This run uses the ASAP7 PDK with modified .lib files. The gates' delay, capacitance and power values were changed, so the results differ from those of the original ASAP7. The other PDK files (.lef, .gds, wire RC) are unchanged.

===== config.mk =====
export PLATFORM = asap7
export DESIGN_NAME = param_regfile_flat
export DESIGN_NICKNAME = d
export VERILOG_FILES = /design/src/rtl/param_regfile_if.sv /design/src/rtl/param_regfile.sv /design/src/flat_wrapper.sv
export SDC_FILE = /design/constraint.sdc
export NUM_CORES = 1
export LEC_CHECK = 0
export BC_NLDM_LIB_FILES = /design/modified/asap7sc7p5t_AO_RVT_FF_nldm_211120.lib /design/modified/asap7sc7p5t_INVBUF_RVT_FF_nldm_220122.lib /design/modified/asap7sc7p5t_OA_RVT_FF_nldm_211120.lib /design/modified/asap7sc7p5t_SIMPLE_RVT_FF_nldm_211120.lib /design/modified/asap7sc7p5t_SEQ_RVT_FF_nldm_220123.lib
export BUFFER_PORTS_ARGS = -buffer_cell BUFx2_ASAP7_75t_R
export CAP_MARGIN = 30
export CORE_UTILIZATION = 30
export CORNER = BC
export CTS_BUF_LIST = BUFx8_ASAP7_75t_R
export DETAILED_ROUTE_END_ITERATION = 12
export SETUP_SLACK_MARGIN = 30.0
export SLEW_MARGIN = 20
export SYNTH_ARGS = -nofsm -noshare
export SYNTH_HDL_FRONTEND = slang
export SYNTH_SLANG_ARGS = --single-unit

===== constraint.sdc =====
# times in ps, capacitances in fF
create_clock -name clk -period 190 [get_ports clk]
set_input_delay 28.5 -clock clk [delete_from_list [all_inputs] [get_ports clk]]
set_output_delay 28.5 -clock clk [all_outputs]
set_load 2 [all_outputs]

===== src/rtl/param_regfile_if.sv =====
// Decode/writeback bundle for the parametrised register file.
// The master side is the pipeline; the slave side is the register file.
interface param_regfile_if #(
  parameter int DATA_W   = 16,
  parameter int NUM_REGS = 16,
  parameter int ADDR_W   = $clog2(NUM_REGS),
  parameter int NUM_PS   = 1,
  parameter int PS_W     = (NUM_PS > 1) ? $clog2(NUM_PS) : 1
);
  logic              init_req;
  logic              ready;
  logic [ADDR_W-1:0] rd_a_addr;
  logic [DATA_W-1:0] rd_a_data;
  logic              rd_a_pending;
  logic [ADDR_W-1:0] rd_b_addr;
  logic [DATA_W-1:0] rd_b_data;
  logic              rd_b_pending;
  logic [PS_W-1:0]   ps_sel;
  logic              ps_out;
  logic              issue_valid;
  logic [ADDR_W-1:0] issue_addr;
  logic              issue_hazard;
  logic              wb_valid;
  logic              wb_use_rw;
  logic [ADDR_W-1:0] wb_addr;
  logic [DATA_W-1:0] wb_data;
  logic              wb_write_ps;
  logic [PS_W-1:0]   wb_ps_sel;
  logic              wb_ps;

  modport master (
    output init_req, rd_a_addr, rd_b_addr, ps_sel, issue_valid, issue_addr,
           wb_valid, wb_use_rw, wb_addr, wb_data, wb_write_ps, wb_ps_sel, wb_ps,
    input  ready, rd_a_data, rd_a_pending, rd_b_data, rd_b_pending, ps_out,
           issue_hazard
  );

  modport slave (
    input  init_req, rd_a_addr, rd_b_addr, ps_sel, issue_valid, issue_addr,
           wb_valid, wb_use_rw, wb_addr, wb_data, wb_write_ps, wb_ps_sel, wb_ps,
    output ready, rd_a_data, rd_a_pending, rd_b_data, rd_b_pending, ps_out,
           issue_hazard
  );
endinterface


===== src/rtl/param_regfile.sv =====
// Register file with pending scoreboard, predicate flags, optional writeback
// bypass and a one-register-per-cycle clear sweep after reset or on request.
module param_regfile #(
  parameter int DATA_W   = 16,
  parameter int NUM_REGS = 16,
  parameter int ADDR_W   = $clog2(NUM_REGS),
  parameter int NUM_PS   = 1,
  parameter int PS_W     = (NUM_PS > 1) ? $clog2(NUM_PS) : 1,
  parameter int BYPASS   = 1
) (
  input logic          clk,
  input logic          n_rst,
  param_regfile_if.slave rf
);
  typedef enum logic {CLEAR = 1'b0, READY = 1'b1} state_t;

  localparam logic [ADDR_W-1:0] LAST = ADDR_W'(NUM_REGS - 1);

  state_t            state_reg, state_next;
  logic [ADDR_W-1:0] cnt_reg, cnt_next;
  logic [DATA_W-1:0] regs [NUM_REGS];
  logic              pending_reg [NUM_REGS];
  logic              ps_reg [NUM_PS];

  logic ready, accept;
  logic a_ok, b_ok, iss_ok, wb_ok, sel_ok, wps_ok;
  logic wb_we, ps_we, iss_we;
  logic a_byp, b_byp, ps_byp;

  always_ff @(posedge clk or negedge n_rst) begin
    if (!n_rst) begin
      state_reg <= CLEAR;
      cnt_reg   <= '0;
    end else begin
      state_reg <= state_next;
      cnt_reg   <= cnt_next;
    end
  end

  always_comb begin
    state_next = state_reg;
    cnt_next   = cnt_reg;
    case (state_reg)
      CLEAR: begin
        if (cnt_reg == LAST) begin
          state_next = READY;
          cnt_next   = '0;
        end else begin
          cnt_next = cnt_reg + ADDR_W'(1);
        end
      end
      READY: begin
        if (rf.init_req) begin
          state_next = CLEAR;
          cnt_next   = '0;
        end
      end
      default: state_next = CLEAR;
    endcase
  end

  assign ready  = (state_reg == READY);
  // A sweep request in READY drops every update presented alongside it.
  assign accept = ready & ~rf.init_req;

  // Range checks only matter when the index space is not fully populated.
  generate
    if ((1 << ADDR_W) == NUM_REGS) begin : g_regs_full
      assign a_ok   = 1'b1;
      assign b_ok   = 1'b1;
      assign iss_ok = 1'b1;
      assign wb_ok  = 1'b1;
    end else begin : g_regs_partial
      assign a_ok   = rf.rd_a_addr  < ADDR_W'(NUM_REGS);
      assign b_ok   = rf.rd_b_addr  < ADDR_W'(NUM_REGS);
      assign iss_ok = rf.issue_addr < ADDR_W'(NUM_REGS);
      assign wb_ok  = rf.wb_addr    < ADDR_W'(NUM_REGS);
    end
    if ((1 << PS_W) == NUM_PS) begin : g_ps_full
      assign sel_ok = 1'b1;
      assign wps_ok = 1'b1;
    end else begin : g_ps_partial
      assign sel_ok = rf.ps_sel    < PS_W'(NUM_PS);
      assign wps_ok = rf.wb_ps_sel < PS_W'(NUM_PS);
    end
  endgenerate

  assign wb_we  = accept & rf.wb_valid & rf.wb_use_rw & wb_ok;
  assign ps_we  = accept & rf.wb_valid & rf.wb_write_ps & wps_ok;
  assign iss_we = accept & rf.issue_valid & iss_ok;

  always_ff @(posedge clk) begin
    if (state_reg == CLEAR) begin
      regs[cnt_reg] <= '0;
    end else if (wb_we) begin
      regs[rf.wb_addr] <= rf.wb_data;
    end
  end

  genvar gi;
  generate
    for (gi = 0; gi < NUM_REGS; gi++) begin : g_pending
      // Issue takes priority so a same-cycle writeback cannot retire a new producer.
      always_ff @(posedge clk or negedge n_rst) begin
        if (!n_rst) begin
          pending_reg[gi] <= 1'b0;
        end else if (ready && rf.init_req) begin
          pending_reg[gi] <= 1'b0;
        end else if (iss_we && (rf.issue_addr == ADDR_W'(gi))) begin
          pending_reg[gi] <= 1'b1;
        end else if (wb_we && (rf.wb_addr == ADDR_W'(gi))) begin
          pending_reg[gi] <= 1'b0;
        end
      end
    end
    for (gi = 0; gi < NUM_PS; gi++) begin : g_ps
      always_ff @(posedge clk or negedge n_rst) begin
        if (!n_rst) begin
          ps_reg[gi] <= 1'b0;
        end else if (ready && rf.init_req) begin
          ps_reg[gi] <= 1'b0;
        end else if (ps_we && (rf.wb_ps_sel == PS_W'(gi))) begin
          ps_reg[gi] <= rf.wb_ps;
        end
      end
    end
  endgenerate

  assign a_byp  = (BYPASS != 0) && wb_we && (rf.wb_addr == rf.rd_a_addr);
  assign b_byp  = (BYPASS != 0) && wb_we && (rf.wb_addr == rf.rd_b_addr);
  assign ps_byp = (BYPASS != 0) && ps_we && (rf.wb_ps_sel == rf.ps_sel);

  always_comb begin
    rf.ready        = ready;
    rf.rd_a_data    = '0;
    rf.rd_a_pending = 1'b0;
    rf.rd_b_data    = '0;
    rf.rd_b_pending = 1'b0;
    rf.ps_out       = 1'b0;
    rf.issue_hazard = 1'b0;
    if (ready) begin
      if (a_ok) begin
        rf.rd_a_data    = a_byp ? rf.wb_data : regs[rf.rd_a_addr];
        rf.rd_a_pending = ~a_byp & pending_reg[rf.rd_a_addr];
      end
      if (b_ok) begin
        rf.rd_b_data    = b_byp ? rf.wb_data : regs[rf.rd_b_addr];
        rf.rd_b_pending = ~b_byp & pending_reg[rf.rd_b_addr];
      end
      if (sel_ok) begin
        rf.ps_out = ps_byp ? rf.wb_ps : ps_reg[rf.ps_sel];
      end
      if (iss_ok) begin
        rf.issue_hazard = rf.issue_valid & pending_reg[rf.issue_addr];
      end
    end
  end
endmodule


===== src/flat_wrapper.sv =====
// flat-port wrapper written by rule: the top's interface ports become plain ports
module param_regfile_flat 
#(
  parameter int DATA_W   = 16,
  parameter int NUM_REGS = 16,
  parameter int ADDR_W   = $clog2(NUM_REGS),
  parameter int NUM_PS   = 1,
  parameter int PS_W     = (NUM_PS > 1) ? $clog2(NUM_PS) : 1,
  parameter int BYPASS   = 1
)
  (clk, n_rst, rf_init_req, rf_rd_a_addr, rf_rd_b_addr, rf_ps_sel, rf_issue_valid, rf_issue_addr, rf_wb_valid, rf_wb_use_rw, rf_wb_addr, rf_wb_data, rf_wb_write_ps, rf_wb_ps_sel, rf_wb_ps, rf_ready, rf_rd_a_data, rf_rd_a_pending, rf_rd_b_data, rf_rd_b_pending, rf_ps_out, rf_issue_hazard);
  param_regfile_if #(.DATA_W(DATA_W), .NUM_REGS(NUM_REGS), .ADDR_W(ADDR_W), .NUM_PS(NUM_PS), .PS_W(PS_W)) rf_i ();
  input logic clk;
  input logic n_rst;
  input wire logic [$bits(rf_i.init_req)-1:0] rf_init_req;
  input wire logic [$bits(rf_i.rd_a_addr)-1:0] rf_rd_a_addr;
  input wire logic [$bits(rf_i.rd_b_addr)-1:0] rf_rd_b_addr;
  input wire logic [$bits(rf_i.ps_sel)-1:0] rf_ps_sel;
  input wire logic [$bits(rf_i.issue_valid)-1:0] rf_issue_valid;
  input wire logic [$bits(rf_i.issue_addr)-1:0] rf_issue_addr;
  input wire logic [$bits(rf_i.wb_valid)-1:0] rf_wb_valid;
  input wire logic [$bits(rf_i.wb_use_rw)-1:0] rf_wb_use_rw;
  input wire logic [$bits(rf_i.wb_addr)-1:0] rf_wb_addr;
  input wire logic [$bits(rf_i.wb_data)-1:0] rf_wb_data;
  input wire logic [$bits(rf_i.wb_write_ps)-1:0] rf_wb_write_ps;
  input wire logic [$bits(rf_i.wb_ps_sel)-1:0] rf_wb_ps_sel;
  input wire logic [$bits(rf_i.wb_ps)-1:0] rf_wb_ps;
  output wire logic [$bits(rf_i.ready)-1:0] rf_ready;
  output wire logic [$bits(rf_i.rd_a_data)-1:0] rf_rd_a_data;
  output wire logic [$bits(rf_i.rd_a_pending)-1:0] rf_rd_a_pending;
  output wire logic [$bits(rf_i.rd_b_data)-1:0] rf_rd_b_data;
  output wire logic [$bits(rf_i.rd_b_pending)-1:0] rf_rd_b_pending;
  output wire logic [$bits(rf_i.ps_out)-1:0] rf_ps_out;
  output wire logic [$bits(rf_i.issue_hazard)-1:0] rf_issue_hazard;
  assign rf_i.init_req = rf_init_req;
  assign rf_i.rd_a_addr = rf_rd_a_addr;
  assign rf_i.rd_b_addr = rf_rd_b_addr;
  assign rf_i.ps_sel = rf_ps_sel;
  assign rf_i.issue_valid = rf_issue_valid;
  assign rf_i.issue_addr = rf_issue_addr;
  assign rf_i.wb_valid = rf_wb_valid;
  assign rf_i.wb_use_rw = rf_wb_use_rw;
  assign rf_i.wb_addr = rf_wb_addr;
  assign rf_i.wb_data = rf_wb_data;
  assign rf_i.wb_write_ps = rf_wb_write_ps;
  assign rf_i.wb_ps_sel = rf_wb_ps_sel;
  assign rf_i.wb_ps = rf_wb_ps;
  assign rf_ready = rf_i.ready;
  assign rf_rd_a_data = rf_i.rd_a_data;
  assign rf_rd_a_pending = rf_i.rd_a_pending;
  assign rf_rd_b_data = rf_i.rd_b_data;
  assign rf_rd_b_pending = rf_i.rd_b_pending;
  assign rf_ps_out = rf_i.ps_out;
  assign rf_issue_hazard = rf_i.issue_hazard;
  param_regfile #(.DATA_W(DATA_W), .NUM_REGS(NUM_REGS), .ADDR_W(ADDR_W), .NUM_PS(NUM_PS), .PS_W(PS_W), .BYPASS(BYPASS)) u_core (.clk(clk), .n_rst(n_rst), .rf(rf_i));
endmodule

===== asap7_excerpts/config.mk =====
# Excerpt of asap7/config.mk
# The design's config.mk overrides what is set with ?=.
export DONT_USE_CELLS          = *x1p*_ASAP7* *xp*_ASAP7*
export DONT_USE_CELLS          += SDF* ICG*
export PLACE_DENSITY ?= 0.60
export MIN_ROUTING_LAYER       ?= M2
export MIN_CLK_ROUTING_LAYER   ?= M4
export MAX_ROUTING_LAYER       ?= M7

===== asap7_excerpts/tech.lef =====
# Excerpt of asap7/lef/asap7_tech_1x_201209.lef
LAYER M1
  TYPE ROUTING ;
  DIRECTION VERTICAL ;
  PITCH 0.036 ;
  WIDTH 0.018 ;
END M1
LAYER M2
  TYPE ROUTING ;
  DIRECTION HORIZONTAL ;
  WIDTH 0.018 ;
  PITCH 0.045 0.036 ;
END M2
LAYER M3
  TYPE ROUTING ;
  DIRECTION VERTICAL ;
  PITCH 0.036 ;
  WIDTH 0.018 ;
END M3
LAYER M4
  TYPE ROUTING ;
  DIRECTION HORIZONTAL ;
  PITCH 0.048 ;
  WIDTH 0.024 ;
END M4
LAYER M5
  TYPE ROUTING ;
  DIRECTION VERTICAL ;
  PITCH 0.048 ;
  WIDTH 0.024 ;
END M5
LAYER M6
  TYPE ROUTING ;
  DIRECTION HORIZONTAL ;
  PITCH 0.064 ;
  WIDTH 0.032 ;
END M6
LAYER M7
  TYPE ROUTING ;
  DIRECTION VERTICAL ;
  PITCH 0.064 ;
  WIDTH 0.032 ;
  TYPE ROUTING ;
  DIRECTION VERTICAL ;
END M7
# Excerpt of asap7/lef/asap7sc7p5t_28_R_1x_220121a.lef
SITE asap7sc7p5t
  CLASS CORE ;
  SIZE 0.054 BY 0.270 ;
END asap7sc7p5t

===== asap7_excerpts/setRC.tcl =====
# Excerpt of asap7/setRC.tcl
# kohm/um and fF/um, for estimates until the routed wires are extracted.
set_layer_rc -layer M2 -resistance 4.62311E-02 -capacitance 1.84542E-01
set_layer_rc -layer M3 -resistance 3.63251E-02 -capacitance 1.53955E-01
set_layer_rc -layer M4 -resistance 2.03083E-02 -capacitance 1.89434E-01
set_layer_rc -layer M5 -resistance 1.93005E-02 -capacitance 1.71593E-01
set_layer_rc -layer M6 -resistance 1.18619E-02 -capacitance 1.76146E-01
set_layer_rc -layer M7 -resistance 1.25311E-02 -capacitance 1.47030E-01
set_wire_rc -signal -resistance 3.23151E-02 -capacitance 1.73323E-01
set_wire_rc -clock -resistance 5.13971E-02 -capacitance 1.44549E-01

===== asap7_excerpts/modified/cells.lib =====
/* Modified .lib (not the original ASAP7 values) */
/* An excerpt, not the whole library; the values are the modified ones that the flow read. Cells:
   for some kinds of gate, the type with the most total area after synthesis of run 1. Some cells of
   the worst setup path after layout of run 1 are included. Delay tables are given for some arcs of
   that path, cut to the rows and columns near its slews and loads. Of an arc's conditions, only
   those that set its delay on the path are kept. The other tables are samples, cut to their first
   index points. Units and nominal conditions, the same in each file, are given once. Other cells,
   attributes and tables are omitted. */
/* /design/modified/asap7sc7p5t_AO_RVT_FF_nldm_211120.lib (modified) */
library (asap7sc7p5t_AO_RVT_FF_nldm_211120) {
  delay_model : table_lookup;
  capacitive_load_unit (1,ff);
  leakage_power_unit : "1pW";
  time_unit : "1ps";
  voltage_unit : "1V";
  input_threshold_pct_fall : 50;
  input_threshold_pct_rise : 50;
  nom_voltage : 0.77;
  output_threshold_pct_fall : 50;
  output_threshold_pct_rise : 50;
  slew_lower_threshold_pct_fall : 10;
  slew_lower_threshold_pct_rise : 10;
  slew_upper_threshold_pct_fall : 90;
  slew_upper_threshold_pct_rise : 90;
  lu_table_template (delay_template_7x7_x1) {
    variable_1 : input_net_transition;
    variable_2 : total_output_net_capacitance;
  }
  power_lut_template (power_template_7x7_x1) {
    variable_1 : input_transition_time;
    variable_2 : total_output_net_capacitance;
  }
  cell (AO21x1_ASAP7_75t_R) {
    area : 0.08748;
    leakage_power () {
      value : 68.0725;
    }
    pin (Y) {
      direction : output;
      function : "(A1 * A2) + (B)";
      internal_power () {
        related_pin : "B";
        when : "(!A1 * !A2)";
        rise_power (power_template_7x7_x1) {
          index_1 ("5, 10");
          index_2 ("0.72, 1.44, 2.88");
          values ( \
            "0.156949, 0.164333, 0.170736", \
            "0.149413, 0.155489, 0.162117" \
          );
        }
      }
    }
    pin (A1) {
      direction : input;
      capacitance : 0.632408;
      rise_capacitance : 0.632408;
      fall_capacitance : 0.623829;
    }
    pin (A2) {
      direction : input;
      capacitance : 0.646856;
      rise_capacitance : 0.646856;
      fall_capacitance : 0.646681;
    }
    pin (B) {
      direction : input;
      capacitance : 0.647152;
      rise_capacitance : 0.639354;
      fall_capacitance : 0.647152;
    }
  }
  cell (AOI221x1_ASAP7_75t_R) {
    area : 0.20412;
    pin (Y) {
      direction : output;
      function : "(!A1 * !B1 * !C) + (!A1 * !B2 * !C) + (!A2 * !B1 * !C) + (!A2 * !B2 * !C)";
      timing () {
        related_pin : "B2";
        timing_sense : negative_unate;
        timing_type : combinational;
        when : "(A1 * !A2 * B1 * !C)";
        cell_fall (delay_template_7x7_x1) {
          index_1 ("5, 10");
          index_2 ("0.72, 1.44, 2.88");
          values ( \
            "8.00878, 10.3962, 15.0305", \
            "8.71647, 11.1178, 15.7904" \
          );
        }
      }
    }
    pin (A1) {
      direction : input;
      capacitance : 0.995176;
      rise_capacitance : 0.977774;
      fall_capacitance : 0.995176;
    }
    pin (A2) {
      direction : input;
      capacitance : 0.948303;
      rise_capacitance : 0.938124;
      fall_capacitance : 0.948303;
    }
    pin (B1) {
      direction : input;
      capacitance : 0.997619;
      rise_capacitance : 0.981718;
      fall_capacitance : 0.997619;
    }
    pin (B2) {
      direction : input;
      capacitance : 0.955942;
      rise_capacitance : 0.946507;
      fall_capacitance : 0.955942;
    }
    pin (C) {
      direction : input;
      capacitance : 0.972408;
      rise_capacitance : 0.972408;
      fall_capacitance : 0.971209;
    }
  }
}
/* /design/modified/asap7sc7p5t_INVBUF_RVT_FF_nldm_220122.lib (modified) */
library (asap7sc7p5t_INVBUF_RVT_FF_nldm_211120) {
  lu_table_template (delay_template_7x7_x1) {
    variable_1 : input_net_transition;
    variable_2 : total_output_net_capacitance;
  }
  cell (BUFx2_ASAP7_75t_R) {
    area : 0.0729;
    leakage_power () {
      value : 60.885;
    }
    pin (Y) {
      direction : output;
      function : "A";
    }
    pin (A) {
      direction : input;
      capacitance : 0.600124;
      rise_capacitance : 0.600124;
      fall_capacitance : 0.599774;
    }
  }
  cell (BUFx3_ASAP7_75t_R) {
    area : 0.08748;
    pin (Y) {
      direction : output;
      function : "A";
      timing () {
        related_pin : "A";
        timing_sense : positive_unate;
        timing_type : combinational;
        cell_fall (delay_template_7x7_x1) {
          index_1 ("5, 10, 20");
          index_2 ("1.44, 2.88");
          values ( \
            "6.45291, 7.30642", \
            "7.30828, 8.16242", \
            "8.94295, 9.79509" \
          );
        }
      }
    }
    pin (A) {
      direction : input;
      capacitance : 0.721254;
      rise_capacitance : 0.721101;
      fall_capacitance : 0.721254;
    }
  }
  cell (INVx1_ASAP7_75t_R) {
    area : 0.04374;
    leakage_power () {
      value : 24.7883;
    }
    pin (Y) {
      direction : output;
      function : "!A";
      timing () {
        related_pin : "A";
        timing_sense : negative_unate;
        timing_type : combinational;
        cell_rise (delay_template_7x7_x1) {
          index_1 ("5, 10");
          index_2 ("0.72, 1.44, 2.88");
          values ( \
            "2.67699, 3.69488, 5.68807", \
            "3.4388, 4.56165, 6.54586" \
          );
        }
      }
    }
    pin (A) {
      direction : input;
      capacitance : 0.546973;
      rise_capacitance : 0.546942;
      fall_capacitance : 0.546973;
    }
  }
}
/* /design/modified/asap7sc7p5t_OA_RVT_FF_nldm_211120.lib (modified) */
library (asap7sc7p5t_OA_RVT_FF_nldm_211120) {
  lu_table_template (delay_template_7x7_x1) {
    variable_1 : input_net_transition;
    variable_2 : total_output_net_capacitance;
  }
  cell (OA21x2_ASAP7_75t_R) {
    area : 0.10206;
    leakage_power () {
      value : 153.911;
    }
    pin (Y) {
      direction : output;
      function : "(A1 * B) + (A2 * B)";
      timing () {
        related_pin : "B";
        timing_sense : positive_unate;
        timing_type : combinational;
        when : "(A1 * !A2)";
        cell_rise (delay_template_7x7_x1) {
          index_1 ("5, 10, 20");
          index_2 ("1.44, 2.88");
          values ( \
            "14.2741, 16.5189", \
            "15.0821, 17.3254", \
            "16.6598, 18.9" \
          );
        }
      }
    }
    pin (A1) {
      direction : input;
      capacitance : 0.457584;
      rise_capacitance : 0.451489;
      fall_capacitance : 0.457584;
    }
    pin (A2) {
      direction : input;
      capacitance : 0.479883;
      rise_capacitance : 0.479883;
      fall_capacitance : 0.479832;
    }
    pin (B) {
      direction : input;
      capacitance : 0.470878;
      rise_capacitance : 0.470878;
      fall_capacitance : 0.465646;
    }
  }
}
/* /design/modified/asap7sc7p5t_SIMPLE_RVT_FF_nldm_211120.lib (modified) */
library (asap7sc7p5t_SIMPLE_RVT_FF_nldm_250407) {
  lu_table_template (delay_template_7x7) {
    variable_1 : input_net_transition;
    variable_2 : total_output_net_capacitance;
  }
  power_lut_template (power_template_7x7) {
    variable_1 : input_transition_time;
    variable_2 : total_output_net_capacitance;
  }
  cell (AND2x4_ASAP7_75t_R) {
    area : 0.1458;
    pin (Y) {
      direction : output;
      function : "(A * B)";
      timing () {
        related_pin : "B";
        timing_sense : positive_unate;
        timing_type : combinational;
        cell_fall (delay_template_7x7) {
          index_1 ("5, 10");
          index_2 ("2.88, 5.76");
          values ( \
            "11.8005, 13.7549", \
            "13.252, 15.2031" \
          );
        }
      }
    }
    pin (A) {
      direction : input;
      capacitance : 0.77852;
      rise_capacitance : 0.77852;
      fall_capacitance : 0.762919;
    }
    pin (B) {
      direction : input;
      capacitance : 0.750237;
      rise_capacitance : 0.748905;
      fall_capacitance : 0.750237;
    }
  }
  cell (AND3x1_ASAP7_75t_R) {
    area : 0.08748;
    cell_leakage_power : 41.2687;
    leakage_power () {
      value : 41.2687;
    }
    pin (Y) {
      direction : output;
      function : "(A * B * C)";
      internal_power () {
        related_pin : "C";
        rise_power (power_template_7x7) {
          index_1 ("5, 10, 20");
          index_2 ("0.72, 1.44");
          values ( \
            "0.383852, 0.394277", \
            "0.372534, 0.382846", \
            "0.362032, 0.368778" \
          );
        }
      }
    }
    pin (A) {
      direction : input;
      capacitance : 0.450792;
      rise_capacitance : 0.450171;
      fall_capacitance : 0.450792;
    }
    pin (B) {
      direction : input;
      capacitance : 0.422588;
      rise_capacitance : 0.422588;
      fall_capacitance : 0.41488;
    }
    pin (C) {
      direction : input;
      capacitance : 0.445338;
      rise_capacitance : 0.445338;
      fall_capacitance : 0.4371;
    }
  }
  cell (NAND2x1_ASAP7_75t_R) {
    area : 0.08748;
    cell_leakage_power : 83.9762;
    leakage_power () {
      value : 83.9762;
    }
    pin (Y) {
      direction : output;
      function : "(!A) + (!B)";
    }
    pin (A) {
      direction : input;
      capacitance : 0.798445;
      rise_capacitance : 0.798445;
      fall_capacitance : 0.773529;
    }
    pin (B) {
      direction : input;
      capacitance : 0.799607;
      rise_capacitance : 0.798416;
      fall_capacitance : 0.799607;
    }
  }
  cell (NAND2x2_ASAP7_75t_R) {
    area : 0.1458;
    pin (Y) {
      direction : output;
      function : "(!A) + (!B)";
      timing () {
        related_pin : "B";
        timing_sense : negative_unate;
        timing_type : combinational;
        cell_rise (delay_template_7x7) {
          index_1 ("5, 10");
          index_2 ("5.76, 11.52");
          values ( \
            "11.5628, 18.7561", \
            "13.0679, 20.3092" \
          );
        }
      }
    }
    pin (A) {
      direction : input;
      capacitance : 1.55333;
      rise_capacitance : 1.55333;
      fall_capacitance : 1.50678;
    }
    pin (B) {
      direction : input;
      capacitance : 1.6441;
      rise_capacitance : 1.64128;
      fall_capacitance : 1.6441;
    }
  }
  cell (NOR2x1_ASAP7_75t_R) {
    area : 0.08748;
    cell_leakage_power : 40.3682;
    leakage_power () {
      value : 40.3682;
    }
    pin (Y) {
      direction : output;
      function : "(!A * !B)";
    }
    pin (A) {
      direction : input;
      capacitance : 0.91513;
      rise_capacitance : 0.88431;
      fall_capacitance : 0.91513;
    }
    pin (B) {
      direction : input;
      capacitance : 0.92752;
      rise_capacitance : 0.92752;
      fall_capacitance : 0.925873;
    }
  }
  cell (NOR2x2_ASAP7_75t_R) {
    area : 0.1458;
    pin (Y) {
      direction : output;
      function : "(!A * !B)";
      timing () {
        related_pin : "B";
        timing_sense : negative_unate;
        timing_type : combinational;
        cell_fall (delay_template_7x7) {
          index_1 ("5, 10, 20");
          index_2 ("1.44, 2.88, 5.76");
          values ( \
            "4.98791, 6.55181, 9.51371", \
            "6.126, 7.80872, 10.805", \
            "7.59474, 9.82005, 13.3848" \
          );
        }
      }
    }
    pin (A) {
      direction : input;
      capacitance : 1.77098;
      rise_capacitance : 1.71258;
      fall_capacitance : 1.77098;
    }
    pin (B) {
      direction : input;
      capacitance : 1.87033;
      rise_capacitance : 1.87033;
      fall_capacitance : 1.86678;
    }
  }
  cell (OR3x1_ASAP7_75t_R) {
    area : 0.08748;
    cell_leakage_power : 52.4208;
    leakage_power () {
      value : 52.4208;
    }
    pin (Y) {
      direction : output;
      function : "(A) + (B) + (C)";
      timing () {
        related_pin : "A";
        timing_sense : positive_unate;
        timing_type : combinational;
        cell_rise (delay_template_7x7) {
          index_1 ("5, 10, 20");
          index_2 ("0.72, 1.44, 2.88");
          values ( \
            "7.38929, 8.92891, 11.8147", \
            "8.43023, 9.9718, 12.8631", \
            "9.85206, 11.4158, 14.3468" \
          );
        }
      }
    }
    pin (A) {
      direction : input;
      capacitance : 0.53603;
      rise_capacitance : 0.53603;
      fall_capacitance : 0.535023;
    }
    pin (B) {
      direction : input;
      capacitance : 0.502813;
      rise_capacitance : 0.493197;
      fall_capacitance : 0.502813;
    }
    pin (C) {
      direction : input;
      capacitance : 0.52994;
      rise_capacitance : 0.519194;
      fall_capacitance : 0.52994;
    }
  }
  cell (TIEHIx1_ASAP7_75t_R) {
    area : 0.04374;
    cell_leakage_power : 0.726471;
    leakage_power () {
      value : 0.726471;
    }
    pin (H) {
      direction : output;
      function : "1";
    }
  }
  cell (XNOR2x2_ASAP7_75t_R) {
    area : 0.16038;
    cell_leakage_power : 117.317;
    leakage_power () {
      value : 117.317;
    }
    pin (Y) {
      direction : output;
      function : "(A * B) + (!A * !B)";
      timing () {
        related_pin : "A";
        timing_sense : non_unate;
        timing_type : combinational;
        cell_rise (delay_template_7x7) {
          index_1 ("5, 10");
          index_2 ("1.44, 2.88");
          values ( \
            "13.6853, 15.1818", \
            "14.4479, 15.9479" \
          );
        }
      }
    }
    pin (A) {
      direction : input;
      capacitance : 0.995661;
      rise_capacitance : 0.989764;
      fall_capacitance : 0.995661;
    }
    pin (B) {
      direction : input;
      capacitance : 0.933193;
      rise_capacitance : 0.933193;
      fall_capacitance : 0.84476;
    }
  }
}
/* /design/modified/asap7sc7p5t_SEQ_RVT_FF_nldm_220123.lib (modified) */
library (asap7sc7p5t_SEQ_RVT_FF_nldm_220123) {
  lu_table_template (delay_template_7x7) {
    variable_1 : input_net_transition;
    variable_2 : total_output_net_capacitance;
  }
  power_lut_template (passive_power_template_7x1) {
    variable_1 : input_transition_time;
  }
  cell (DFFASRHQNx1_ASAP7_75t_R) {
    area : 0.37908;
    pin (QN) {
      direction : output;
      function : "IQN";
      timing () {
        related_pin : "CLK";
        timing_sense : non_unate;
        timing_type : rising_edge;
        cell_rise (delay_template_7x7) {
          index_1 ("5, 10");
          index_2 ("0.72, 1.44, 2.88");
          values ( \
            "26.5996, 29.1426, 33.3399", \
            "27.6905, 30.2407, 34.44" \
          );
        }
      }
    }
    pin (CLK) {
      direction : input;
      capacitance : 0.357238;
      rise_capacitance : 0.357238;
      fall_capacitance : 0.3571;
    }
    pin (D) {
      direction : input;
      capacitance : 0.442635;
      rise_capacitance : 0.442635;
      fall_capacitance : 0.440563;
    }
    pin (RESETN) {
      direction : input;
      capacitance : 0.570065;
      rise_capacitance : 0.570065;
      fall_capacitance : 0.568215;
    }
    pin (SETN) {
      direction : input;
      capacitance : 0.826767;
      rise_capacitance : 0.825098;
      fall_capacitance : 0.826767;
    }
    ff (IQN,IQNN) {
      clear : "!SETN";
      clocked_on : "CLK";
      next_state : "!D";
      preset : "!RESETN";
    }
  }
  cell (DFFHQNx1_ASAP7_75t_R) {
    area : 0.2916;
    leakage_power () {
      value : 174.81;
    }
    pin (QN) {
      direction : output;
      function : "IQN";
    }
    pin (CLK) {
      direction : input;
      capacitance : 0.370627;
      rise_capacitance : 0.367389;
      fall_capacitance : 0.370627;
      internal_power () {
        when : "(!D * !QN)";
        fall_power (passive_power_template_7x1) {
          index_1 ("5, 10");
          values ( \
            "0.905123, 0.897817" \
          );
        }
      }
    }
    pin (D) {
      direction : input;
      capacitance : 0.441158;
      rise_capacitance : 0.441158;
      fall_capacitance : 0.439672;
    }
    ff (IQN,IQNN) {
      clocked_on : "CLK";
      next_state : "!D";
    }
  }
}

(results with the modified .lib)
=== Use of the excerpt's cells after synthesis of run 1 ===
{| class="wikitable"
|+ Cells by type
! cell !! number !! area of all instances (µm²)
|-
| DFFHQNx1 || 256 || 74.650
|-
| AO21x1 || 308 || 26.944
|-
| AND3x1 || 239 || 20.908
|-
| BUFx2 || 187 || 13.632
|-
| NAND2x1 || 102 || 8.923
|-
| DFFASRHQNx1 || 22 || 8.340
|-
| OA21x2 || 76 || 7.757
|-
| INVx1 || 122 || 5.336
|-
| AOI221x1 || 18 || 3.674
|-
| OR3x1 || 40 || 3.499
|-
| NAND2x2 || 13 || 1.895
|-
| XNOR2x2 || 9 || 1.443
|-
| BUFx3 || 13 || 1.137
|-
| NOR2x1 || 7 || 0.612
|-
| NOR2x2 || 1 || 0.146
|-
| TIEHIx1 || 1 || 0.044
|-
| other types (21) || 682 || 76.647
|-
| all cells || 2,096 || 255.587
|}

=== Slew, load and delay along the final worst setup path of run 1 ===
Loads are pin plus wire capacitance. Wire resistance can move a delay away from a plain table lookup.

* Kind: register to output
* Clock arrival at the launching flip-flop: 34.6 ps

{| class="wikitable"
|+ Arc by arc
! cell !! timing arc !! transitions !! wire delay to the input (ps) !! input transition (ps) !! fanout !! load capacitance (fF) !! arc delay (ps)
|-
| DFFASRHQNx1 || CLK -> QN || rise -> rise || 0.0 || 6.8 || 2 || 2.67 || 33.0
|-
| NOR2x2 || B -> Y || rise -> fall || 0.2 || 19.1 || 2 || 1.65 || 7.7
|-
| AND2x4 || B -> Y || fall -> fall || 0.1 || 8.2 || 3 || 4.95 || 13.8
|-
| BUFx3 || A -> Y || fall -> fall || 0.7 || 9.5 || 1 || 1.89 || 7.4
|-
| NAND2x2 || B -> Y || fall -> rise || 0.2 || 3.7 || 7 || 8.91 || 13.3
|-
| BUFx3 || A -> Y || rise -> rise || 4.1 || 33.9 || 5 || 5.08 || 11.4
|-
| OA21x2 || B -> Y || rise -> rise || 1.1 || 8.5 || 1 || 2.09 || 15.7
|-
| AOI221x1 || B2 -> Y || rise -> fall || 0.6 || 9.7 || 1 || 0.80 || 8.9
|-
| BUFx2 || A -> Y || fall -> fall || 0.1 || 19.7 || 1 || 2.17 || 10.1
|}

* Arrival time: 163.3 ps
* Data required time: 161.5 ps
* Path slack: -1.8 ps

(results with the modified .lib)
==> results of run 1 <==
[cell type report]
class	instances	area, µm²	area share [%]
inverters	122	5.35	1.67
clock buffers	30	5.25	1.64
flip-flops and latches	278	83.0	25.9
well taps	268	7.81	2.44
multi-input cells	1490	161	50.1
tie cells	22	0.962	0.300
repair buffers	428	56.4	17.6
clock inverters	20	1.01	0.314
[layout by cell type, fill, tap and decap left out, drive strengths merged, types with 3 or more instances in the layout]
master,Yosys,routed
AND2,221,221
AND3,240,240
AND4,27,27
AO21,308,308
AO22,27,27
AO221,19,19
AO32,19,19
AOI21,209,209
AOI22,19,19
AOI221,18,18
BUF,205,458
DFFASRHQN,22,22
DFFHQN,256,256
INV,122,142
NAND2,115,115
NOR2,8,8
OA21,76,76
OA211,60,60
OA22,24,24
OA31,12,12
OAI21,13,13
OAI22,12,12
OR2,3,3
OR3,40,40
OR4,8,8
TIEHI,1,22
XNOR2,9,9
[layer usage]
metal  vias up  wire length [µm]  track usage (%)
M1        7942                 -                -
M2       12900              3170             25.2
M3        2227              4330             20.8
M4         207              1430             3.44
M5           6               246             1.62
M6           0                 2                0
M7           -                 0                0
[power by group through the flow]
stage	sequential, µW	combinational, µW	clock [µW]
after floorplan	5840	5200	0
after global placement	5950	6040	0
after detailed placement	5970	6090	0
after CTS	5920	7850	1470
after global routing	5980	9600	1540
final	5920	9420	1480
[worst paths after layout]
check | from | to | slack (ps) | cells after the start
min in group clk | rf_init_req | u_core.cnt_reg[2] | 7 | 3
max | u_core.rf.ready | rf_rd_b_data[13] | -2 | 8
max in group asynchronous | n_rst | u_core.pending_reg[13] | 165 | 4
max reg2reg | u_core.rf.ready | u_core.regs[8][8] | 14 | 14
min reg2reg | u_core.regs[7][1] | u_core.regs[7][1] | 26 | 1
min | n_rst | u_core.pending_reg[6] | 5 | 3
[worst max-delay path, stage by stage, from the launching register on]
cell         delay [ps]
DFFASRHQNx1          33
NOR2x2                8
AND2x4               14
BUFx3                 7
NAND2x2              13
BUFx3                11
OA21x2               16
AOI221x1              9
BUFx2                10
[cell families (layout without fill, tap and decap cells)]
family | after synthesis | count (layout) | share of synthesized area [%]
xor+xnor | 9 | 9 | 0.565
buf+inv | 327 | 600 | 8.20
other cells | 1 | 22 | 0.0171
compound gates | 817 | 817 | 35.5
flops | 278 | 278 | 32.5
simple gates | 664 | 664 | 23.3
[stage by stage]
step           hold slack [ps]  worst slack (ps)  power [µW]  area [µm²]  util [%]
5_1_grt                   3.55             -6.34       17100         320      38.0
3_5_place_dp              26.0              1.38       12100         269      32.0
6_report                  5.47             -1.76       16800         320      38.0
4_1_cts                   2.94             -1.23       15200         298      35.4
3_3_place_gp              25.7              8.05       12000         269      32.0
2_1_floorplan             16.3              30.2       11000         257         -
[timing repair]
action / 4_1_cts / 5_1_grt
pin swaps: 107 / 114
cloned: 24 / 14
endpoints found under the hold margin: 22 / 0
hold buffers: 3 / 0
resized for setup: 236 / 199
setup buffers: 95 / 76
endpoints found under the setup margin: 205 / 281
==> results_dict.tcl, run 1 <==
set metrics [dict create \
    drv_slew 0 \
    crit_type "flip-flop to output pin" \
    finalHoldViolCount 0 \
    grt_pass1_wl_mm 12.4 \
    yosysUniqueCellTypes 37 \
    root_buffer "BUFx8" \
    pwr-share-comb_pct 56.0 \
    cp.required_ps 162 \
    max-vdd-ir-drop_mv 13.2 \
    syn_to_final_growth_pct 25.3 \
    cp_max_fo 7 \
    rsz0062_at_grt "true" \
    grt.total_usage_pct 10.5 \
    post-synth-top-count-cell "AO21x1" \
    ys_warn_count 1 \
    hpwl_mm 5.65 \
    cts_tree "built" \
    ant_nets 0 \
    rows 107 \
    cp-end-kind "output pin" \
    synthTopCellsByArea "DFFHQNx1 29%, AO21x1 11%, AOI21x1 9.5%, AND3x1 8.2%, AND2x2 7.6%" \
    start_util_pct 30.3 \
    skew_ps 3.64 \
    p_switching_uw 5210 \
    maxSlewHeadroom_pct 74.8 \
    startpoint_type "flip-flop" \
    status "finished, violations left" \
    drtIter0Drc 570 \
    fin_setup_tns_ps -12.6 \
    yosysSeqAreaShare_pct 32.5 \
    ys_seq_elements 278 \
    p_leak_uw 0.194 \
    clock_latency_ps 35 \
    synth-async-reset-ratio_pct 7.91 \
    cts_buffers 28 \
    synthTopCellsByCount "308 x AO21x1, 256 x DFFHQNx1, 239 x AND3x1" \
    stdcell_count 2658 \
    syn_avg_cell_area_um2 0.122 \
    period_share_pct 101 \
    synth_top_area_share_pct 29.2 \
    clk_pin_slew_ps 7 \
    via_count 23300 \
    tightestPinTransition_ps 80.8 \
    grt_pass1_vias 19200 \
    grt_overflow 0 \
    viasPerCell 8.77 \
    die_w_um 31.2 \
    dr.pass1.iters 4 \
    n_fill_cell 3838 \
    synthFlopType "DFFHQNx1" \
    routabilityCongestion 0.598 \
    fin_crit_ps 192 \
    critPathArrivalTime_ps 163 \
    violations "setup timing" \
    finalSetupViolCount 11 \
    diodes 0 \
    fmax_ghz 5.21 \
    die_h_um 31.2 \
    wl_per_cell_um 3.45 \
    largest_reg_flops 256 \
    grt_start_max_net_pins 58 \
    p_per_area_nw_per_um2 52500 \
    fin_ws_ps -1.76 \
    cts-htree-levels 1 \
    yosys.area.top_type "DFFHQNx1" \
    numPlacedInstances 2396 \
    drive_gt1_share_pct 40.4 \
    port_buffers 78 \
    switching_share_pct 31.0 \
    design.core.area_um2 842 \
    clock_path_buffers 3 \
    fin_nets 2412 \
    power_frac_clock_pct 8.8 \
    cap_viol_max_count 0 \
    drc 0 \
    syn-cell-area_um2 256 \
    ios 79 \
    syn_inst 2096 \
    cts_sinks 278 \
    routed_wl_mm 9.18 \
    p_int_uw 11600 \
    floorplan.die_area_um2 973 \
    power.share.sequential_pct 35.2 \
    hp-class "input pin to async pin" \
]
Power figures use the tool's default switching activity.
==> run 2, diff against run 1 <==
--- a/config.mk
+++ b/config.mk
@@ -12,6 +12,7 @@
 export CORNER = BC
 export CTS_BUF_LIST = BUFx8_ASAP7_75t_R
 export DETAILED_ROUTE_END_ITERATION = 12
+export GPL_TIMING_DRIVEN = 0
 export SETUP_SLACK_MARGIN = 30.0
 export SLEW_MARGIN = 20
 export SYNTH_ARGS = -nofsm -noshare
(results with the modified .lib)
==> run 2 against run 1 <==
  * The run still ends with setup timing unresolved
  * Clock power about the same
  * Critical path depth increased by 1
  * Combinational power decreased by 5.2%
  * Final area decreased by 1.8%
  * Flip-flop and latch count unchanged
  * Clock skew decreased by 1.0 ps
  * Routed wire length increased by 13%
  * First-iteration DRC count decreased by 2.8%
  * Sequential share of layout area increased by 0.48 points
  * Register-to-register slack got worse by 22 ps
  * Largest cell class unchanged
  * Highest routed layer is now M7
==> results_dict.tcl, run 2 (same netlist as run 1, synthesis figures left out) <==
set metrics [dict create \
    crit_chain "BUFx6f > NOR2x2 > BUFx6f > AND2x4 > NAND2x2 > BUFx6f > OA31x2 > AOI221x1 > BUFx3" \
    grt_pass1_wl_mm 13.6 \
    power.share.sequential_pct 36.4 \
    port_buffers 71 \
    p_switching_uw 5230 \
    fin_setup_tns_ps -456 \
    max-vdd-ir-drop_mv 13.7 \
    p_leak_uw 0.188 \
    cts_buffers 29 \
    cap_viol_max_count 0 \
    dr.pass1.iters 5 \
    drive_gt1_share_pct 40.7 \
    crit_type "flip-flop to output pin" \
    dr_wl_m3_mm 4.75 \
    viasPerCell 9.07 \
    r2r-start "u_core.rf.ready" \
    drtIter0Drc 554 \
    via_count 24400 \
    p_int_uw 11100 \
    grt_pass1_vias 19900 \
    clock_path_buffers 3 \
    ios 79 \
    status "finished, violations left" \
    wl_per_cell_um 3.86 \
    clk_pin_slew_ps 7 \
    routed_wl_mm 10.4 \
    fin_ws_ps -12.2 \
    timing.reg2reg.setup_slack_ps -8 \
    critPathArrivalTime_ps 174 \
    drc 0 \
    ant_nets 0 \
    fmax_ghz 4.95 \
    floorplan.die_area_um2 973 \
    cp_common_cell "BUFx6f" \
    r2r_cells 18 \
    cp-end-kind "output pin" \
    largest_reg_flops 256 \
    fin_crit_ps 202 \
    maxSlewHeadroom_pct 85.9 \
    clock_latency_ps 34 \
    cts_tree "built" \
    power_frac_clock_pct 9.0 \
    grt_overflow 0 \
    pwr-share-comb_pct 54.6 \
    fin_nets 2441 \
    pre_cts_ws_ps -11.5 \
    cp_max_fo 8 \
    dr_wl_m4_mm 1.87 \
    finalSetupViolCount 82 \
    numPlacedInstances 2456 \
    tightestPinTransition_ps 45.1 \
    final_util_pct 37.3 \
    cp-startpoint "u_core.rf.ready" \
    rows 107 \
    die_w_um 31.2 \
    design.core.area_um2 842 \
    die_h_um 31.2 \
    drv_slew 0 \
    cts_sinks 278 \
    grt.total_usage_pct 11.9 \
    layout_common_cells "308 x AO21x1, 256 x DFFHQNx1, 218 x AND2x2, 209 x AOI21x1, 176 x AND3x1" \
    stdcell_count 2688 \
    root_buffer "BUFx8" \
    p_per_area_nw_per_um2 51900 \
    violations "setup timing" \
    hp-class "input pin to async pin" \
    finalHoldViolCount 0 \
    slowest_stage "DFFASRHQNx1" \
    skew_ps 2.62 \
    routabilityCongestion 0.649 \
    wl_m2_mm 3.36 \
    cts-htree-levels 1 \
    r2r_end "u_core.regs[8][1]" \
    top_layer "M7" \
    cp.required_ps 162 \
    n_fill_cell 3829 \
    period_share_pct 106 \
    critPathMaxStageDelay_ps 30 \
    fin_hold_ws_ps 3.96 \
    rsz0062_at_grt "true" \
    syn_to_final_growth_pct 23.0 \
    startpoint_type "flip-flop" \
    grt_start_max_net_pins 19 \
    layout_commonest_cell "AO21x1" \
    diodes 0 \
    switching_share_pct 32.0 \
    hpwl_mm 7.34 \
    start_util_pct 30.3 \
]
[run 2: changes by cell type in the layout (fill, tap and decap cells not counted), sizes merged]
cell	delta
INV	+3
BUF	+27
[run 2: final cells by class]
class                      count  area [µm²]  share of cell area, %
buffer                       205        22.9                   7.28
clock buffer                  29        5.07                   1.61
clock inverter                23        1.12                  0.357
inverter                     122        5.37                   1.71
multi-input combinational   1490         160                   50.8
sequential                   278        83.0                   26.4
tap                          268        7.81                   2.49
tie                           22       0.962                  0.306
timing repair buffer         251        28.5                   9.07
[run 2: worst max-delay path by stage]
stage                             endpoint  slack, ps  cells after the start
after floorplan            rf_rd_a_data[0]         30                      6
after global placement    rf_rd_b_data[13]        -11                      9
after detailed placement  rf_rd_b_data[13]        -12                      9
after CTS                  rf_rd_a_data[3]         -9                      9
after global routing       rf_rd_a_data[6]        -15                      9
final                      rf_rd_a_data[3]        -12                      9
[run 2: worst max-delay path, delay by kind of cell (launching register included)]
family	cells	cell delay [ps]
flops	1	30
simple gates	3	33
compound gates	2	36
buf+inv	4	32
[run 2: through the flow]
| stage | cell area (µm²) | power (µW) |
|---|---|---|
| after floorplan | 257 | 11000 |
| after global placement | 270 | 12100 |
| after detailed placement | 270 | 12200 |
| after CTS | 298 | 15100 |
| after global routing | 314 | 16600 |
| final | 314 | 16300 |
[run 2: power by group through the flow]
stage                     clock, µW  sequential, µW  combinational (µW)
final                          1470            5940                8930
after global routing           1530            5990                9070
after CTS                      1450            5930                7750
after detailed placement          0            5980                6190
after global placement            0            5960                6130
after floorplan                   0            5840                5200
[run 2: repair_timing]
item	in CTS	in global routing
cloned	23	15
hold buffers	3	0
pin swaps	106	94
setup buffers	92	47
resized for setup	339	161
endpoints found under the hold margin	22	0
setup endpoints to repair	229	293
[run 2: layer usage]
layer,track usage (%),vias up
M1,-,8001
M5,2.51,36
M6,0.237,2
M4,5.29,338
M2,27.0,13300
M7,0.0344,-
M3,23.3,2698
==> run 3, diff against run 2 <==
--- a/config.mk
+++ b/config.mk
@@ -18,3 +18,4 @@
 export SYNTH_ARGS = -nofsm -noshare
 export SYNTH_HDL_FRONTEND = slang
 export SYNTH_SLANG_ARGS = --single-unit
+export TNS_END_PERCENT = 50
(results with the modified .lib)
==> run 3 against run 2 <==
  * The flow still finishes with violations (setup timing)
  * Worst setup slack gained 0.71 ps
  * Worst hold slack gained 0.73 ps
  * Core utilization shrank 0.58 points
  * Via count shrank 1.1%
  * Clock skew grew 0.067 ps
==> results_dict.tcl, run 3 (same netlist as run 1, synthesis figures left out) <==
set metrics [dict create \
    fin_crit_ps 201 \
    die_w_um 31.2 \
    tightestPinTransition_ps 42.9 \
    max-vdd-ir-drop_mv 15.5 \
    drv_slew 0 \
    pre_cts_ws_ps -11.5 \
    crit_end "rf_rd_a_data[3]" \
    final_util_pct 36.7 \
    p_leak_uw 0.184 \
    ios 79 \
    fin_ws_ps -11.5 \
    cts_buffers 29 \
    dr.pass1.iters 7 \
    finalHoldViolCount 0 \
    ant_nets 0 \
    viasPerCell 9.03 \
    cp-startpoint "u_core.rf.ready" \
    drtIter0Drc 539 \
    fin_nets 2423 \
    power_uw 16000 \
    via_count 24100 \
    timing.reg2reg.setup_slack_ps -8 \
    rsz0062_at_grt "true" \
    numPlacedInstances 2456 \
    dr_wl_m3_mm 4.71 \
    hpwl_mm 7.34 \
    dr_wl_m4_mm 1.80 \
    syn_to_final_growth_pct 21.1 \
    critPathArrivalTime_ps 173 \
    grt_start_max_net_pins 19 \
    maxSlewHeadroom_pct 86.6 \
    routabilityCongestion 0.649 \
    period_share_pct 106 \
    clock_path_buffers 3 \
    wl_per_cell_um 3.85 \
    layout_common_cells "308 x AO21x1, 256 x DFFHQNx1, 218 x AND2x2, 209 x AOI21x1, 184 x AND3x1" \
    port_buffers 71 \
    p_per_area_nw_per_um2 51500 \
    root_buffer "BUFx8" \
    cp_max_fo 8 \
    diodes 0 \
    layout_commonest_cell "AO21x1" \
    r2r-start "u_core.rf.ready" \
    violations "setup timing" \
    finalSetupViolCount 183 \
    fmax_ghz 4.96 \
    r2r_cells 18 \
    cap_viol_max_count 0 \
    drive_gt1_share_pct 39.8 \
    skew_ps 2.69 \
    grt_overflow 0 \
    drc 0 \
    cts_sinks 278 \
    n_fill_cell 3866 \
    wl_m2_mm 3.34 \
    cp-end-kind "output pin" \
    die_h_um 31.2 \
    status "finished, violations left" \
    grt.total_usage_pct 11.9 \
    clock_latency_ps 35 \
    cp.required_ps 162 \
    r2r_end "u_core.regs[5][12]" \
    cts-htree-levels 1 \
    design.core.area_um2 842 \
    floorplan.die_area_um2 973 \
    cts_tree "built" \
    grt_pass1_vias 19900 \
    fin_hold_ws_ps 4.69 \
    rows 107 \
    routed_wl_mm 10.3 \
    largest_reg_flops 256 \
    clk_pin_slew_ps 6 \
    hp-class "input pin to async pin" \
    grt_pass1_wl_mm 13.6 \
    startpoint_type "flip-flop" \
    crit_type "flip-flop to output pin" \
    start_util_pct 30.3 \
    stdcell_count 2670 \
]
-- run 3: cell count changes in the layout (fill, tap and decap cells not counted), sizes merged --
cell and change:
BUF -18
-- run 3: what timing repair did --
item / CTS / global route
gates cloned: 19 / 14
pin swaps: 91 / 73
setup buffers: 84 / 42
setup endpoints to repair: 229 / 293
hold buffers: 3 / 0
gates resized for setup: 299 / 152
endpoints found under the hold margin: 22 / 0
-- run 3: how the worst min path moves through the flow --
stage	slack, ps	start	endpoint
2_1_floorplan	16	n_rst	u_core.cnt_reg[0]
3_3_place_gp	26	u_core.regs[11][13]	u_core.regs[11][13]
3_5_place_dp	26	u_core.regs[15][7]	u_core.regs[15][7]
4_1_cts	5	n_rst	u_core.ps_reg
5_1_grt	4	n_rst	u_core.pending_reg[7]
6_report	5	n_rst	u_core.ps_reg
-- run 3: power breakdown --
| group | switching (µW) | internal (µW) |
|---|---|---|
| Sequential | 936 | 5000 |
| Clock | 710 | 762 |
| Combinational | 3500 | 5040 |
| Total | 5140 | 10800 |
-- run 3: per-layer routing --
metal	GRT usage, %	part of all wire [%]	vias to the layer above
M1	-	-	7965
M2	26.7	32	13100
M3	23.4	46	2668
M4	5.31	18	328
M5	2.43	3.4	50
M6	0.385	0.83	0
M7	0	0	-
-- run 3: stage by stage --
stage / instance area, µm² / setup TNS (ps)
detailed placement: 270 / -112
global route: 310 / -1320
global placement: 270 / -107
floorplan: 257 / 0
finish: 310 / -728
CTS: 296 / -205
-- run 3: final cells by class --
type	count	area, µm²	share of cell area, %
Buffer	205	22.7	7.32
Clock buffer	29	5.07	1.64
Clock inverter	23	1.12	0.363
Inverter	122	5.35	1.73
Multi-Input combinational cell	1490	159	51.3
Sequential cell	278	83.0	26.8
Tap cell	268	7.81	2.52
Tie cell	22	0.962	0.311
Timing Repair Buffer	233	24.8	8.02
-- run 3: critical path, cell delays in order, from the launching register on --
cell	delay (ps)
DFFASRHQNx1	30
BUFx6f	7
NOR2x2	6
BUFx6f	6
AND2x4	15
NAND2x2	11
BUFx6f	8
OA31x2	20
AOI221x1	16
BUFx3	11
